## src/rtl/logic_reduce_pipe.sv

```systemverilog
// rtl/logic_reduce_pipe.sv - two-stage elastic N-operand AND/OR/XOR reduce unit with inversion and enable mask
module logic_reduce_pipe #(
    parameter int WIDTH  = 32,
    parameter int NUM_IN = 6,
    parameter int CNT_W  = 16
) (
    input  logic                    clk,
    input  logic                    reset,
    input  logic                    in_valid,
    output logic                    in_ready,
    input  logic [NUM_IN*WIDTH-1:0] in_data,
    input  logic [NUM_IN-1:0]       in_en,
    input  logic [2:0]              in_op,
    input  logic                    flush,
    output logic                    out_valid,
    input  logic                    out_ready,
    output logic [WIDTH-1:0]        out_data,
    output logic                    out_zero,
    output logic                    out_ones,
    output logic [CNT_W-1:0]        out_count
);
    localparam int NG = (NUM_IN + 2) / 3;
    localparam logic [1:0] F_AND = 2'd0;
    localparam logic [1:0] F_OR  = 2'd1;
    localparam logic [1:0] F_XOR = 2'd2;

    function automatic logic [WIDTH-1:0] ident(input logic [1:0] f);
        return (f == F_AND) ? {WIDTH{1'b1}} : {WIDTH{1'b0}};
    endfunction

    function automatic logic [WIDTH-1:0] combine(input logic [WIDTH-1:0] a,
                                                 input logic [WIDTH-1:0] b,
                                                 input logic [1:0] f);
        case (f)
            F_AND:   return a & b;
            F_OR:    return a | b;
            default: return a ^ b;
        endcase
    endfunction

    logic                  s1_valid_q, s1_valid_d;
    logic [NG*WIDTH-1:0]   s1_part_q, s1_part_d;
    logic [1:0]            s1_func_q, s1_func_d;
    logic                  s1_inv_q, s1_inv_d;
    logic                  s2_valid_q, s2_valid_d;
    logic [WIDTH-1:0]      out_data_q, out_data_d;
    logic                  out_zero_q, out_zero_d;
    logic                  out_ones_q, out_ones_d;
    logic [CNT_W-1:0]      cnt_q, cnt_d;

    logic                  s2_load, s1_load, in_fire;
    logic [NUM_IN-1:0]     en_eff;
    logic [NG*3-1:0]       en_pad;
    logic [NG*3*WIDTH-1:0] data_pad;
    logic [WIDTH-1:0]      acc, res;

    assign s2_load  = !s2_valid_q || out_ready;
    assign s1_load  = !s1_valid_q || s2_load;
    assign in_ready = !flush && s1_load;
    assign in_fire  = in_valid && in_ready;

    // Pass/NOT reuse the OR datapath with only channel 0 enabled.
    always_comb begin
        s1_func_d = (in_op[1:0] == 2'b11) ? F_OR : in_op[1:0];
        s1_inv_d  = in_op[2];
        en_eff    = (in_op[1:0] == 2'b11) ? {{(NUM_IN-1){1'b0}}, 1'b1} : in_en;
        en_pad    = '0;
        en_pad[NUM_IN-1:0] = en_eff;
        data_pad  = '0;
        data_pad[NUM_IN*WIDTH-1:0] = in_data;
        s1_part_d = '0;
        acc       = '0;
        for (int g = 0; g < NG; g++) begin
            acc = ident(s1_func_d);
            for (int k = 0; k < 3; k++) begin
                if (en_pad[g*3+k])
                    acc = combine(acc, data_pad[(g*3+k)*WIDTH +: WIDTH], s1_func_d);
            end
            s1_part_d[g*WIDTH +: WIDTH] = acc;
        end
    end

    always_comb begin
        res = ident(s1_func_q);
        for (int g = 0; g < NG; g++)
            res = combine(res, s1_part_q[g*WIDTH +: WIDTH], s1_func_q);
        if (s1_inv_q)
            res = ~res;

        s1_valid_d = s1_valid_q;
        s2_valid_d = s2_valid_q;
        out_data_d = out_data_q;
        out_zero_d = out_zero_q;
        out_ones_d = out_ones_q;
        cnt_d      = cnt_q;

        if (s1_load)
            s1_valid_d = in_fire;
        if (s2_load) begin
            s2_valid_d = s1_valid_q;
            if (s1_valid_q) begin
                out_data_d = res;
                out_zero_d = (res == '0);
                out_ones_d = (res == {WIDTH{1'b1}});
            end
        end
        if (s2_valid_q && out_ready && !flush)
            cnt_d = cnt_q + 1'b1;
        if (flush) begin
            s1_valid_d = 1'b0;
            s2_valid_d = 1'b0;
        end
    end

    always_ff @(posedge clk or posedge reset) begin
        if (reset) begin
            s1_valid_q <= 1'b0;
            s1_part_q  <= '0;
            s1_func_q  <= '0;
            s1_inv_q   <= 1'b0;
            s2_valid_q <= 1'b0;
            out_data_q <= '0;
            out_zero_q <= 1'b0;
            out_ones_q <= 1'b0;
            cnt_q      <= '0;
        end else begin
            s1_valid_q <= s1_valid_d;
            s2_valid_q <= s2_valid_d;
            out_data_q <= out_data_d;
            out_zero_q <= out_zero_d;
            out_ones_q <= out_ones_d;
            cnt_q      <= cnt_d;
            if (in_fire) begin
                s1_part_q <= s1_part_d;
                s1_func_q <= s1_func_d;
                s1_inv_q  <= s1_inv_d;
            end
        end
    end

    assign out_valid = s2_valid_q;
    assign out_data  = out_data_q;
    assign out_zero  = out_zero_q;
    assign out_ones  = out_ones_q;
    assign out_count = cnt_q;
endmodule

```

## config.mk

```make
export PLATFORM = asap7
export DESIGN_NAME = logic_reduce_pipe
export DESIGN_NICKNAME = d
export VERILOG_FILES = /design/src/rtl/logic_reduce_pipe.sv
export SDC_FILE = /design/constraint.sdc
export NUM_CORES = 1
export LEC_CHECK = 0
export BUFFER_PORTS_ARGS = -buffer_cell BUFx2_ASAP7_75t_R
export CORE_MARGIN = 3
export CORE_UTILIZATION = 50
export CORNER = WC
export CTS_BUF_LIST = BUFx4_ASAP7_75t_R BUFx8_ASAP7_75t_R BUFx16f_ASAP7_75t_R
export DETAILED_ROUTE_END_ITERATION = 6
export HOLD_SLACK_MARGIN = 3.0
export PLACE_DENSITY = 0.87
export SLEW_MARGIN = 10
export SYNTH_ARGS = -nofsm -noshare
export SYNTH_HDL_FRONTEND = slang
export SYNTH_SLANG_ARGS = --single-unit
```

## constraint.sdc

```tcl
# times in ps, capacitances in fF
create_clock -name clk -period 573 [get_ports clk]
set_input_delay 85.95 -clock clk [delete_from_list [all_inputs] [get_ports clk]]
set_output_delay 85.95 -clock clk [all_outputs]
set_load 1 [all_outputs]
```

## asap7_excerpts/config.mk

```make
# Excerpt of asap7/config.mk
# The design's config.mk overrides what is set with ?=.
export DONT_USE_CELLS          = *x1p*_ASAP7* *xp*_ASAP7*
export DONT_USE_CELLS          += SDF* ICG*
export PLACE_DENSITY ?= 0.60
export MIN_ROUTING_LAYER       ?= M2
export MIN_CLK_ROUTING_LAYER   ?= M4
export MAX_ROUTING_LAYER       ?= M7
```

## asap7_excerpts/tech.lef

```lef
# Excerpt of asap7/lef/asap7_tech_1x_201209.lef
LAYER M1
  TYPE ROUTING ;
  DIRECTION VERTICAL ;
  PITCH 0.036 ;
  WIDTH 0.018 ;
END M1
LAYER M2
  TYPE ROUTING ;
  DIRECTION HORIZONTAL ;
  WIDTH 0.018 ;
  PITCH 0.045 0.036 ;
END M2
LAYER M3
  TYPE ROUTING ;
  DIRECTION VERTICAL ;
  PITCH 0.036 ;
  WIDTH 0.018 ;
END M3
LAYER M4
  TYPE ROUTING ;
  DIRECTION HORIZONTAL ;
  PITCH 0.048 ;
  WIDTH 0.024 ;
END M4
LAYER M5
  TYPE ROUTING ;
  DIRECTION VERTICAL ;
  PITCH 0.048 ;
  WIDTH 0.024 ;
END M5
LAYER M6
  TYPE ROUTING ;
  DIRECTION HORIZONTAL ;
  PITCH 0.064 ;
  WIDTH 0.032 ;
END M6
LAYER M7
  TYPE ROUTING ;
  DIRECTION VERTICAL ;
  PITCH 0.064 ;
  WIDTH 0.032 ;
  TYPE ROUTING ;
  DIRECTION VERTICAL ;
END M7
# Excerpt of asap7/lef/asap7sc7p5t_28_R_1x_220121a.lef
SITE asap7sc7p5t
  CLASS CORE ;
  SIZE 0.054 BY 0.270 ;
END asap7sc7p5t
```

## asap7_excerpts/setRC.tcl

```tcl
# Excerpt of asap7/setRC.tcl
# kohm/um and fF/um, for estimates until the routed wires are extracted.
set_layer_rc -layer M2 -resistance 4.62311E-02 -capacitance 1.84542E-01
set_layer_rc -layer M3 -resistance 3.63251E-02 -capacitance 1.53955E-01
set_layer_rc -layer M4 -resistance 2.03083E-02 -capacitance 1.89434E-01
set_layer_rc -layer M5 -resistance 1.93005E-02 -capacitance 1.71593E-01
set_layer_rc -layer M6 -resistance 1.18619E-02 -capacitance 1.76146E-01
set_layer_rc -layer M7 -resistance 1.25311E-02 -capacitance 1.47030E-01
set_wire_rc -signal -resistance 3.23151E-02 -capacitance 1.73323E-01
set_wire_rc -clock -resistance 5.13971E-02 -capacitance 1.44549E-01
```

## asap7_excerpts/cells.lib

```liberty
/* Excerpt of the cell library that the flow read, with its values unchanged. It holds, for a
   selection of cell families, the type with the most total area after synthesis of the first run.
   It also covers part of the worst setup path after synthesis of the first run. Some of that path's
   arcs have their delay table, with only the index points near the path's slews and loads. Where
   several tables fit an arc's edges, the slowest sets its delay; tables that set no delay on this
   path are left out. Further tables are examples, with their first few index points only. All files
   have the units and conditions of the first. Other cells, attributes and tables are omitted. */
/* asap7/lib/NLDM/asap7sc7p5t_AO_RVT_SS_nldm_211120.lib.gz */
library (asap7sc7p5t_AO_RVT_SS_nldm_211120) {
  delay_model : table_lookup;
  capacitive_load_unit (1,ff);
  leakage_power_unit : "1pW";
  time_unit : "1ps";
  voltage_unit : "1V";
  nom_temperature : 100;
  nom_voltage : 0.63;
  operating_conditions (PVT_0P63V_100C) {
    process : 1;
    temperature : 100;
    voltage : 0.63;
  }
  cell (AO21x1_ASAP7_75t_R) {
    area : 0.08748;
    leakage_power () {
      value : 1595.57;
    }
    pin (Y) {
      direction : output;
      function : "(A1 * A2) + (B)";
      max_capacitance : 46.08;
    }
    pin (A1) {
      direction : input;
      capacitance : 0.514506;
      rise_capacitance : 0.514506;
      fall_capacitance : 0.50706;
    }
    pin (A2) {
      direction : input;
      capacitance : 0.528252;
      rise_capacitance : 0.528014;
      fall_capacitance : 0.528252;
    }
    pin (B) {
      direction : input;
      capacitance : 0.529141;
      rise_capacitance : 0.525341;
      fall_capacitance : 0.529141;
    }
  }
}
/* asap7/lib/NLDM/asap7sc7p5t_OA_RVT_SS_nldm_211120.lib.gz */
library (asap7sc7p5t_OA_RVT_SS_nldm_211120) {
  power_lut_template (power_template_7x7_x1) {
    variable_1 : input_transition_time;
    variable_2 : total_output_net_capacitance;
  }
  cell (OA21x2_ASAP7_75t_R) {
    area : 0.10206;
    leakage_power () {
      value : 2495.68;
    }
    pin (Y) {
      direction : output;
      function : "(A1 * B) + (A2 * B)";
      max_capacitance : 92.16;
      internal_power () {
        related_pin : "B";
        when : "(!A1 * A2)";
        rise_power (power_template_7x7_x1) {
          index_1 ("5, 10");
          index_2 ("1.44, 2.88, 5.76");
          values ( \
            "0.137654, 0.143701, 0.149335", \
            "0.135728, 0.141562, 0.147293" \
          );
        }
      }
    }
    pin (A1) {
      direction : input;
      capacitance : 0.513005;
      rise_capacitance : 0.508331;
      fall_capacitance : 0.513005;
    }
    pin (A2) {
      direction : input;
      capacitance : 0.542924;
      rise_capacitance : 0.542924;
      fall_capacitance : 0.542145;
    }
    pin (B) {
      direction : input;
      capacitance : 0.531608;
      rise_capacitance : 0.531608;
      fall_capacitance : 0.525547;
    }
  }
}
/* asap7/lib/NLDM/asap7sc7p5t_SEQ_RVT_SS_nldm_220123.lib */
library (asap7sc7p5t_SEQ_RVT_SS_nldm_220123) {
  lu_table_template (delay_template_7x7) {
    variable_1 : input_net_transition;
    variable_2 : total_output_net_capacitance;
  }
  power_lut_template (passive_power_template_7x1) {
    variable_1 : input_transition_time;
  }
  cell (DFFASRHQNx1_ASAP7_75t_R) {
    area : 0.37908;
    leakage_power () {
      value : 4004.39;
    }
    pin (QN) {
      direction : output;
      function : "IQN";
      max_capacitance : 46.08;
      timing () {
        related_pin : "CLK";
        timing_sense : non_unate;
        timing_type : rising_edge;
        cell_fall (delay_template_7x7) {
          index_1 ("5, 10");
          index_2 ("0.72, 1.44, 2.88");
          values ( \
            "80.3453, 89.6984, 103.894", \
            "82.1774, 91.5516, 105.75" \
          );
        }
      }
    }
    pin (CLK) {
      direction : input;
      capacitance : 0.433982;
      rise_capacitance : 0.433982;
      fall_capacitance : 0.433396;
      internal_power () {
        when : "(!D * !RESETN * !SETN * !QN)";
        rise_power (passive_power_template_7x1) {
          index_1 ("5, 10");
          values ( \
            "0.212268, 0.210696" \
          );
        }
      }
    }
    pin (D) {
      direction : input;
      capacitance : 0.527811;
      rise_capacitance : 0.527811;
      fall_capacitance : 0.521693;
    }
    pin (RESETN) {
      direction : input;
      capacitance : 0.704025;
      rise_capacitance : 0.704025;
      fall_capacitance : 0.701066;
    }
    pin (SETN) {
      direction : input;
      capacitance : 1.02641;
      rise_capacitance : 1.02641;
      fall_capacitance : 1.0259;
    }
    ff (IQN,IQNN) {
      clear : "!SETN";
      clocked_on : "CLK";
      next_state : "!D";
      preset : "!RESETN";
    }
  }
}
/* asap7/lib/NLDM/asap7sc7p5t_SIMPLE_RVT_SS_nldm_211120.lib.gz */
library (asap7sc7p5t_SIMPLE_RVT_SS_nldm_211120) {
  lu_table_template (delay_template_7x7_x1) {
    variable_1 : input_net_transition;
    variable_2 : total_output_net_capacitance;
  }
  cell (AND2x2_ASAP7_75t_R) {
    area : 0.08748;
    leakage_power () {
      value : 2258.46;
    }
    pin (Y) {
      direction : output;
      function : "(A * B)";
      max_capacitance : 92.16;
    }
    pin (A) {
      direction : input;
      capacitance : 0.447496;
      rise_capacitance : 0.447496;
      fall_capacitance : 0.437154;
    }
    pin (B) {
      direction : input;
      capacitance : 0.490388;
      rise_capacitance : 0.489888;
      fall_capacitance : 0.490388;
    }
  }
  cell (NOR2x1_ASAP7_75t_R) {
    area : 0.08748;
    pin (Y) {
      direction : output;
      function : "(!A * !B)";
      max_capacitance : 46.08;
      timing () {
        related_pin : "B";
        timing_sense : negative_unate;
        timing_type : combinational;
        cell_rise (delay_template_7x7_x1) {
          index_1 ("20, 40, 80");
          index_2 ("0.72, 1.44");
          values ( \
            "16.5138, 21.2471", \
            "20.4932, 26.8619", \
            "25.4163, 33.7926" \
          );
        }
      }
    }
    pin (A) {
      direction : input;
      capacitance : 0.940205;
      rise_capacitance : 0.913092;
      fall_capacitance : 0.940205;
    }
    pin (B) {
      direction : input;
      capacitance : 0.955654;
      rise_capacitance : 0.955654;
      fall_capacitance : 0.953931;
    }
  }
  cell (OR2x2_ASAP7_75t_R) {
    area : 0.08748;
    pin (Y) {
      direction : output;
      function : "(A) + (B)";
      max_capacitance : 92.16;
      timing () {
        related_pin : "A";
        timing_sense : positive_unate;
        timing_type : combinational;
        cell_fall (delay_template_7x7_x1) {
          index_1 ("40, 80");
          index_2 ("1.44, 2.88");
          values ( \
            "44.2834, 49.4875", \
            "52.104, 57.5934" \
          );
        }
      }
    }
    pin (A) {
      direction : input;
      capacitance : 0.473034;
      rise_capacitance : 0.464643;
      fall_capacitance : 0.473034;
    }
    pin (B) {
      direction : input;
      capacitance : 0.486821;
      rise_capacitance : 0.486821;
      fall_capacitance : 0.485815;
    }
  }
  cell (OR4x2_ASAP7_75t_R) {
    area : 0.11664;
    pin (Y) {
      direction : output;
      function : "(A) + (B) + (C) + (D)";
      max_capacitance : 92.16;
      timing () {
        related_pin : "D";
        timing_sense : positive_unate;
        timing_type : combinational;
        cell_fall (delay_template_7x7_x1) {
          index_1 ("40, 80, 160");
          index_2 ("1.44, 2.88");
          values ( \
            "76.6052, 83.9316", \
            "82.3761, 89.707", \
            "90.5438, 98.1968" \
          );
        }
      }
    }
    pin (A) {
      direction : input;
      capacitance : 0.552405;
      rise_capacitance : 0.552405;
      fall_capacitance : 0.549539;
    }
    pin (B) {
      direction : input;
      capacitance : 0.507768;
      rise_capacitance : 0.502004;
      fall_capacitance : 0.507768;
    }
    pin (C) {
      direction : input;
      capacitance : 0.505396;
      rise_capacitance : 0.498599;
      fall_capacitance : 0.505396;
    }
    pin (D) {
      direction : input;
      capacitance : 0.523285;
      rise_capacitance : 0.51394;
      fall_capacitance : 0.523285;
    }
  }
  cell (OR5x2_ASAP7_75t_R) {
    area : 0.13122;
    pin (Y) {
      direction : output;
      function : "(A) + (B) + (C) + (D) + (E)";
      max_capacitance : 92.16;
      timing () {
        related_pin : "E";
        timing_sense : positive_unate;
        timing_type : combinational;
        cell_fall (delay_template_7x7_x1) {
          index_1 ("10, 20, 40, 80");
          index_2 ("1.44, 2.88, 5.76");
          values ( \
            "87.8425, 95.9939, 108.587", \
            "89.7898, 97.9336, 110.562", \
            "92.9012, 101.055, 113.648", \
            "98.0147, 106.168, 118.725" \
          );
        }
      }
    }
    pin (A) {
      direction : input;
      capacitance : 0.482378;
      rise_capacitance : 0.482378;
      fall_capacitance : 0.475361;
    }
    pin (B) {
      direction : input;
      capacitance : 0.432073;
      rise_capacitance : 0.428502;
      fall_capacitance : 0.432073;
    }
    pin (C) {
      direction : input;
      capacitance : 0.430421;
      rise_capacitance : 0.424835;
      fall_capacitance : 0.430421;
    }
    pin (D) {
      direction : input;
      capacitance : 0.432765;
      rise_capacitance : 0.425255;
      fall_capacitance : 0.432765;
    }
    pin (E) {
      direction : input;
      capacitance : 0.470521;
      rise_capacitance : 0.460639;
      fall_capacitance : 0.470521;
    }
  }
  cell (XNOR2x1_ASAP7_75t_R) {
    area : 0.17496;
    pin (Y) {
      direction : output;
      function : "(A * B) + (!A * !B)";
      max_capacitance : 46.08;
      timing () {
        related_pin : "B";
        timing_sense : positive_unate;
        timing_type : combinational;
        when : "A";
        cell_rise (delay_template_7x7_x1) {
          index_1 ("20, 40");
          index_2 ("0.72, 1.44, 2.88");
          values ( \
            "31.7014, 34.9456, 40.5336", \
            "36.5161, 39.725, 45.3417" \
          );
        }
      }
    }
    pin (A) {
      direction : input;
      capacitance : 1.3931;
      rise_capacitance : 1.38115;
      fall_capacitance : 1.3931;
    }
    pin (B) {
      direction : input;
      capacitance : 1.40192;
      rise_capacitance : 1.39616;
      fall_capacitance : 1.40192;
    }
  }
}
```

After elaboration in Yosys (flattened, before gate mapping)
Cells that the tools add are included.
W data, S select, Z words.
- register bits after elaboration: 119
- output and inout bits: 52
- word-level logic and storage cells: 77
- $add $sub $neg: 1
- equality and inequality tests: 4
- multiplexer cells: 23
- bitwise operators: 25
- reduce and logical (&&, ||, !) cells: 15
- operator list (cell ; count):
    $pmux W32 S2 ; 8
    $mux W32 ; 9
    $and A32 B32 Y32 ; 8
    $or A32 B32 Y32 ; 8
    $xor A32 B32 Y32 ; 8
    $eq A32 B32 Y1 const B ; 1
    $logic_not A32 Y1 ; 1
    $not A32 Y32 ; 1
    $add A16 B1 Y16 const B ; 1
    $mux W6 ; 1
    $eq A2 B1 Y1 const B ; 2
    $logic_and A1 B1 Y1 ; 4
    $logic_not A2 Y1 ; 2
    $mux W1 ; 4
    $reduce_bool A2 Y1 ; 2
    $logic_not A1 Y1 ; 3
    $eq A2 B2 Y1 const B ; 1
    $logic_or A1 B1 Y1 ; 2
    $mux W2 ; 1
    $reduce_and A2 Y1 ; 1

Longest topological paths before layout
Gate-level depths: netlist of the first run.
- depth after elaboration: 13
- gate-level depth with buffers: 10
- mapped depth without buffers: 7

Least setup slack after synthesis of the first run
No wires, ideal clock.
- kind: register to register
- start point: register s2_valid_q, in the netlist out_valid
- end point: register cnt_q[15], in the netlist out_count[15]
- library setup time: 38.8 ps
- arrival: 581.9 ps
- required time: 534.2 ps
- setup slack: -47.6 ps
- stages on the path, launching flop included: 8
- path buffers: 0
- cell sequence: DFFASRHQNx1 OR2x2 OR5x2 OR5x2 OR5x2 OR4x2 NOR2x1 XNOR2x1
- cells in the longest elaborated chain, start to end: 2
- ends and longest elaborated chain (what ; line ; text):
    start: declaration ; 45 ; logic s2_valid_q, s2_valid_d;
    start signal: assignment ; 128 ; s2_valid_q <= s2_valid_d;
    $logic_and A1 B1 Y1 (2 in series) ; 107 ; if (s2_valid_q && out_ready && !flush)
    end signal: assignment ; 132 ; cnt_q <= cnt_d;
    end: declaration ; 49 ; logic [CNT_W-1:0] cnt_q, cnt_d;
Every way passes these cells.
A chain may end at the register's enable or synchronous reset.

Worst setup path after layout of the first run
- start point: register s1_func_q[1]
- end point: register out_zero_q, in the netlist out_zero
- cells in the longest elaborated chain, start to end: 9
- elaborated cells between the ends (all ways): 14
- classes of those cells: eq/ne: 1; mux: 4; bitwise: 7; reduce/logical: 2
- ends and longest elaborated chain (what ; line ; text):
    start: declaration ; 43 ; logic [1:0] s1_func_q, s1_func_d;
    start signal: assignment ; 135 ; s1_func_q <= s1_func_d;
    $logic_not A2 Y1 ; 28, 34 ;
    $mux W32 ; 28 ; return (f == F_AND) ? {WIDTH{1'b1}} : {WIDTH{1'b0}};
    $xor A32 B32 Y32, or another cell as far along ; 37 ; default: return a ^ b;
    $pmux W32 S2 ; 34 ; case (f)
    $xor A32 B32 Y32, or another cell as far along ; 37 ;
    $pmux W32 S2 (*) ; 34 ;
    $not A32 Y32 ; 88 ; res = ~res;
    $mux W32 (*) ; 87 ; if (s1_inv_q)
    $logic_not A32 Y1 (*) ; 103 ; out_zero_d = (res == '0);
    end signal: assignment ; 130 ; out_zero_q <= out_zero_d;
    end: declaration ; 47 ; logic out_zero_q, out_zero_d;
Mark *: on every way between the ends. The rest lies on a longest branch, timed or not.

Use of the excerpt's cells after synthesis of the first run
- cells by type (library cell ; count ; area (um2)):
    DFFASRHQNx1 ; 119 ; 45.111
    OA21x2 ; 196 ; 20.004
    AO21x1 ; 178 ; 15.571
    AND2x2 ; 136 ; 11.897
    NOR2x1 ; 98 ; 8.573
    OR2x2 ; 8 ; 0.700
    OR5x2 ; 3 ; 0.394
    XNOR2x1 ; 1 ; 0.175
    OR4x2 ; 1 ; 0.117
    other types (25) ; 1104 ; 111.727
    all cells ; 1844 ; 214.268

Cell delays on the worst setup path before layout of the first run
No wires, ideal clock.
- kind: register to register
- launch clock arrival: 0.0 ps
- arcs (library cell ; pins ; transitions ; slew at the input (ps) ; fanout ; output load (fF) ; arc delay (ps) ; output arrival (ps)):
    DFFASRHQNx1 ; CLK->QN ; rise->fall ; 0.0 ; 4 ; 2.54 ; 98.7 ; 98.7
    OR2x2 ; A->Y ; fall->fall ; 56.5 ; 2 ; 0.98 ; 45.8 ; 144.5
    OR5x2 ; E->Y ; fall->fall ; 16.3 ; 5 ; 3.07 ; 98.0 ; 242.5
    OR5x2 ; E->Y ; fall->fall ; 42.5 ; 4 ; 2.64 ; 100.0 ; 342.5
    OR5x2 ; E->Y ; fall->fall ; 39.9 ; 5 ; 3.43 ; 103.4 ; 446.0
    OR4x2 ; D->Y ; fall->fall ; 44.3 ; 2 ; 1.73 ; 78.7 ; 524.6
    NOR2x1 ; B->Y ; fall->rise ; 29.7 ; 1 ; 1.40 ; 23.6 ; 548.3
    XNOR2x1 ; B->Y ; rise->rise ; 31.5 ; 1 ; 0.53 ; 33.6 ; 581.9
- arrival: 581.9 ps
- required time: 534.2 ps
- setup slack: -47.6 ps

==> results of run 1 <==
==> cell type report <==
type,count,area [µm²]
inverters,195,8.68
tie cells,119,5.21
well taps,150,4.37
multi-input cells,1372,149
repair buffers,366,28.2
flip-flops and latches,119,45.1
clock buffers,20,5.69
fillers,2157,170
clock inverters,12,0.933
==> cell usage in the layout, fill, tap and decap left out, types with 46 or more instances in the layout <==
cell	instances
BUFx2	329
OA21x2	196
INVx1	192
AO21x1	178
AND2x2	136
NAND2x1	125
DFFASRHQNx1	119
TIEHIx1	119
OAI21x1	99
NOR2x1	98
OA211x2	86
OA22x2	62
AO22x1	59
OR3x1	46
==> worst min path at each step <==
stage	startpoint	endpoint	cells after the start
2_1_floorplan	flush	s1_valid_q	1
3_3_place_gp	out_count[15]	out_count[15]	1
3_5_place_dp	out_count[15]	out_count[15]	1
4_1_cts	in_data[76]	s1_part_q[12]	4
5_1_grt	in_data[93]	s1_part_q[29]	4
6_report	in_data[65]	s1_part_q[1]	4
==> metal layers <==
| metal | wire length, µm | share of wire (%) | vias to the layer above | track usage, % |
|---|---|---|---|---|
| M1 | - | - | 7238 | - |
| M2 | 2010 | 33 | 10400 | 21.3 |
| M3 | 2820 | 46 | 1562 | 18.8 |
| M4 | 859 | 14 | 263 | 3.74 |
| M5 | 452 | 7.4 | 4 | 4.44 |
| M6 | 0 | 0 | 0 | 0 |
| M7 | 0 | 0 | - | 0 |
==> where the power goes <==
part,total [µW],leakage (µW),switching (µW),internal [µW]
combinational,465,2.08,217,246
clock,272,0.137,93.5,179
sequential,269,0.287,40.9,227
total,1010,2.50,351,652
==> logic make-up after synthesis <==
| logic type | share of synthesized area [%] |
|---|---|
| AO/OA/AOI/OAI | 44.6 |
| AND/OR/NAND/NOR | 21.8 |
| buffers and inverters | 9.36 |
| flip-flops | 21.1 |
| XOR/XNOR | 3.23 |
| other | 0.0204 |
==> registers in the layout, indices dropped and copies added (netlist names) <==
signal      flops
s1_part_q      64
s1_func_q       2
out_data       32
s1_inv_q        1
s1_valid_q      1
out_valid       1
out_zero        1
out_ones        1
out_count      16
==> worst max-delay path, stage by stage (launching register included) <==
cell         delay [ps]
DFFASRHQNx1         115
BUFx3                49
OR3x1                41
OA211x2              54
XNOR2x2              43
OR4x1                62
OR5x1                74
OR5x1                78
OAI22x1              23
==> through the flow <==
step / area, µm² / setup slack [ps] / TNS (ps) / util (%) / cells
after floorplan: 219 / -22.8 / -30.1 / - / 1962
after global placement: 237 / -8.01 / -8.01 / 56.9 / 2279
after detailed placement: 237 / -11.5 / -11.5 / 56.9 / 2279
after CTS: 247 / -7.38 / -7.38 / 59.1 / 2347
after global routing: 247 / -16.3 / -31.8 / 59.2 / 2353
final: 247 / -11.0 / -14.9 / 59.2 / 2353
==> what timing repair did <==
item	in CTS	in global routing
resized for setup	3	0
hold buffers	36	6
setup endpoints to repair	2	2
endpoints found under the hold margin	112	6
pin swaps	3	1
==> impl_results.md, run 1 <==
- FF-to-FF setup slack: -11 ps
- Grt ovf: 0
- Post-synth ARST share: 100%
- Ant diodes: 0
- Avg Inst Size Synth: 0.116 µm²
- CP required: 686 ps
- Vias/cell: ~8.3
- DRC: 0
- Relative slew slack: 20.8%
- Static Leak: 2.50 µW
- Hold Path Class: input pin to register
- DRC violation total after the first TritonRoute iteration: roughly 580
- P per Cell Area: 4070 nW/µm²
- Minimum clock period: 584 ps
- CP endpoint: out_zero
- Worst R2R Start: s1_func_q[1]
- Largest net degree at the start of global routing: 83
- VDD IR-drop max: 2580 µV
- Clk Latency, worst-skew pair: 158 ps
- Nature of the critical path endpoint: register
- RSZ-0062 raised after global routing: true
- ANT nets after route: 0
- Failing checks: setup timing
- CP Launch Point: s1_func_q[1]
- Max-slew violations: 0
- Top post-synthesis cells by count: 196 x OA21x2, 195 x INVx1, 178 x AO21x1, 155 x BUFx2, 136 x AND2x2
- Ys flop type: DFFASRHQNx1
- Seq/Total Area, Yosys: a little over a fifth
- Average wire per standard cell: ~2.6 µm
- Synthesis-stage register bit count: about 120
- Status: finished, violations left
- Initial Util: 51.3%
- TritonCTS clock tree: built
- F_max: 1710 MHz
- Final WS setup: -11.0 ps
- Distinct cell type count of the synthesized netlist: 34
- Total GRT Usage: just under 10%
- # IOs: 258
- DIE WIDTH: 26.7 µm
- Clock skew: 11.7 ps
- CP max FO: 5
- Clock tree buffer depth: 2
- Yosys top cell by area: DFFASRHQNx1
- Hold Fails Final Rpt: 0
- Cells after Synth: 1844
- Clk sinks: between 100 and 150
- Via count: 19.4k
- CP arrival: 697 ps
- Startpoint types: register
- Mapped cell area: 214 µm²
- Total power: 1010 µW
- Post-DP HPWL: 4.83 mm
- Post-CTS setup buffers: 0
- Post-Route WL: slightly above 6 mm
- Cts bufs inserted: 17
- R2r endpoint: out_zero
- Critical path class: register to register
- Area delta synth->final: 15.4%
- Top-count cell post-synth: OA21x2
- Max-Cap Viols: 0
- Synth area leaders: DFFASRHQNx1 21%, OA21x2 9.3%, AO21x1 7.3%
- Share of cells above drive strength 1: 45.1%
- Die footprint: a little over 700 µm²
- Top cell type's share of synthesized area: around a fifth
- FF-to-FF path depth: 8
- TritonRoute pass-1 iters: 5
- Final Wtd Congestion: 0.600
- Hold Slack: 5.61 ps
- CTS Root Cell: BUFx4
- Worst-path clk slew: 21 ps
- H-Tree Depth: 4
- Core area: 418 µm²
- Worst-margin pin slew: 253 ps
- First-pass GRT wire length: between 9 and 10 mm
- Die H: around 27 µm
- # rows: 75
- Final #Nets: 2396
- Period utilization: 102%
- Vias in the first global route: 17.0k
- Port Buffers: 257
- Setup Viol. Count Final: 2
- Ys Warns: 1
No activity file was read; power rests on OpenSTA's default activity.
==> run 2: changes to the inputs <==
CORE_ASPECT_RATIO = 1.4   (was unset)
==> impl_results.md, run 2 (synthesis results as in run 1) <==
- Status: finished, violations left
- Setup Viol. Count Final: 2
- DRC violation total after the first TritonRoute iteration: 604
- H-Tree Depth: 4
- CP max FO: 8
- CP bufs+invs: 1
- Layout Utilization: between 50% and 60%
- # IOs: around 260
- Core area: 419 µm²
- Worst-margin pin slew: 273 ps
- Port Buffers: 257
- Vias/cell: 8.11
- Worst path slowest cell: DFFASRHQNx1
- Routed M3 length: 2.91 mm
- Cell Chain, Critical Path: BUFx3 -> OR3x1 -> OA211x2 -> XNOR2x2 -> OR4x1 -> OR5x1 -> OR5x1 -> OAI22x1
- Top cell family by delay on the critical path: simple AND/OR/NAND/NOR gates
- Area delta synth->final: 15.0%
- VDD IR-drop max: around 3100 µV
- ANT nets after route: 0
- Vias in the first global route: 17.1k
- Final #Nets: 2361
- Post-Route WL: approximately 6.0 mm
- Initial Util: 51.1%
- Most flops, register: s1_part_q
- Filler Cells Inserted: 2176
- Worst path most repeated cell: OR5x1
- Cts bufs inserted: 17
- Via count: 19.0k
- Hold Slack: 6.37 ps
- Failing checks: setup timing
- Commonest non-fill, non-tap cell in the layout: BUFx2
- Relative slew slack: 14.8%
- Max-Cap Viols: 0
- Share of cells above drive strength 1: 44.2%
- Clock tree buffer depth: 2
- TritonRoute pass-1 iters: 5
- Clk Latency, worst-skew pair: approximately 120 ps
- DRC: 0
- RSZ-0062 raised after global routing: true
- # rows: 89
- Period utilization: 102%
- Largest register FFs: 64
- Minimum clock period: 582 ps
- Most frequent cells in the layout: 290 x BUFx2, 196 x OA21x2, 192 x INVx1
- Die H: 30.5 µm
- Final WS setup: -9.24 ps
- DIE WIDTH: 23.5 µm
- CP arrival: approximately 650 ps
- Startpoint types: register
- Ant diodes: 0
- CP peak stage delay: 108 ps
- CTS Root Cell: BUFx8
- Worst-path clk slew: ~18 ps
- Clock skew: between 15 and 20 ps
- Nature of the critical path endpoint: register
- Critical path class: register to register
- Post-DP HPWL: slightly below 5 mm
- F_max: 1720 MHz
- Largest net degree at the start of global routing: 85
- Max-slew violations: 0
- First-pass GRT wire length: 8.97 mm
- P per Cell Area: 4070 nW/µm²
- Final Wtd Congestion: 0.595
- CP required: 640 ps
- Hold Path Class: input pin to register
- Grt ovf: 0
- Die footprint: slightly above 700 µm²
- TritonCTS clock tree: built
- Average wire per standard cell: 2.57 µm
- M2 Routed Length: roughly 1.8 mm
- M4 WL: 939 µm
- Clk sinks: 119
- Hold Fails Final Rpt: 0
- Total GRT Usage: 9.57%
- Static Leak: 2.49 µW
run 2: final cells by class:
class / instances / area [µm²] / area share, %
repair buffers: 331 / 26.1 / 10.6
clock inverters: 13 / 1.39 / 0.562
tie cells: 119 / 5.21 / 2.11
multi-input cells: 1372 / 149 / 60.5
well taps: 178 / 5.19 / 2.11
clock buffers: 19 / 5.66 / 2.30
flip-flops and latches: 119 / 45.1 / 18.3
inverters: 195 / 8.68 / 3.52
run 2: metal layers:
metal	share of wire, %	global-route usage (%)	up-vias
M7	0	0	-
M6	0	0	0
M5	6.0	3.74	4
M4	16	5.35	192
M3	48	19.2	1407
M2	30	18.4	10300
M1	-	-	7167
run 2: path summary, 6_finish.rpt:
| kind | start | end | slack, ps | depth (start not counted) |
|---|---|---|---|---|
| max | s1_func_q[1] | out_zero | -9 | 8 |
| min in group asynchronous | reset | out_data[20] | 8 | 2 |
| min | in_op[2] | s1_inv_q | 6 | 2 |
| max reg2reg | s1_func_q[1] | out_zero | -9 | 8 |
| min reg2reg | out_count[15] | out_count[15] | 88 | 1 |
| max in group asynchronous | reset | out_count[2] | 397 | 3 |
run 2: repair_timing:
action / CTS / global route
pin swaps: 3 / 4
gates resized for setup: 3 / 1
hold buffers: 1 / 0
setup endpoints to repair: 2 / 2
endpoints found under the hold margin: 1 / 0
setup buffers: 3 / 0
run 2: per-stage QoR:
| step | TNS (ps) | setup slack (ps) | power (µW) | std cells | instance area [µm²] |
|---|---|---|---|---|---|
| 4_1_cts | 0 | 0.538 | 1000 | 2346 | 246 |
| 2_1_floorplan | -30.1 | -22.8 | 612 | 1962 | 219 |
| 5_1_grt | -26.7 | -14.6 | 1040 | 2346 | 246 |
| 6_report | -13.6 | -9.24 | 1000 | 2346 | 246 |
| 3_5_place_dp | -14.1 | -7.15 | 727 | 2310 | 239 |
| 3_3_place_gp | -5.64 | -3.90 | 718 | 2310 | 239 |
run 2: worst reg2reg max path, stage by stage (launching register included):
cell and delay (ps):
DFFASRHQNx1 108, BUFx3 52, OR3x1 46, OA211x2 54
XNOR2x2 43, OR4x1 61, OR5x1 67, OR5x1 75
OAI22x1 25
run 2: power by group:
part / internal, µW / switching [µW] / leakage, µW / total (µW)
combinational: 241 / 216 / 2.06 / 460
sequential: 228 / 40.1 / 0.287 / 268
clock: 175 / 99.6 / 0.142 / 275
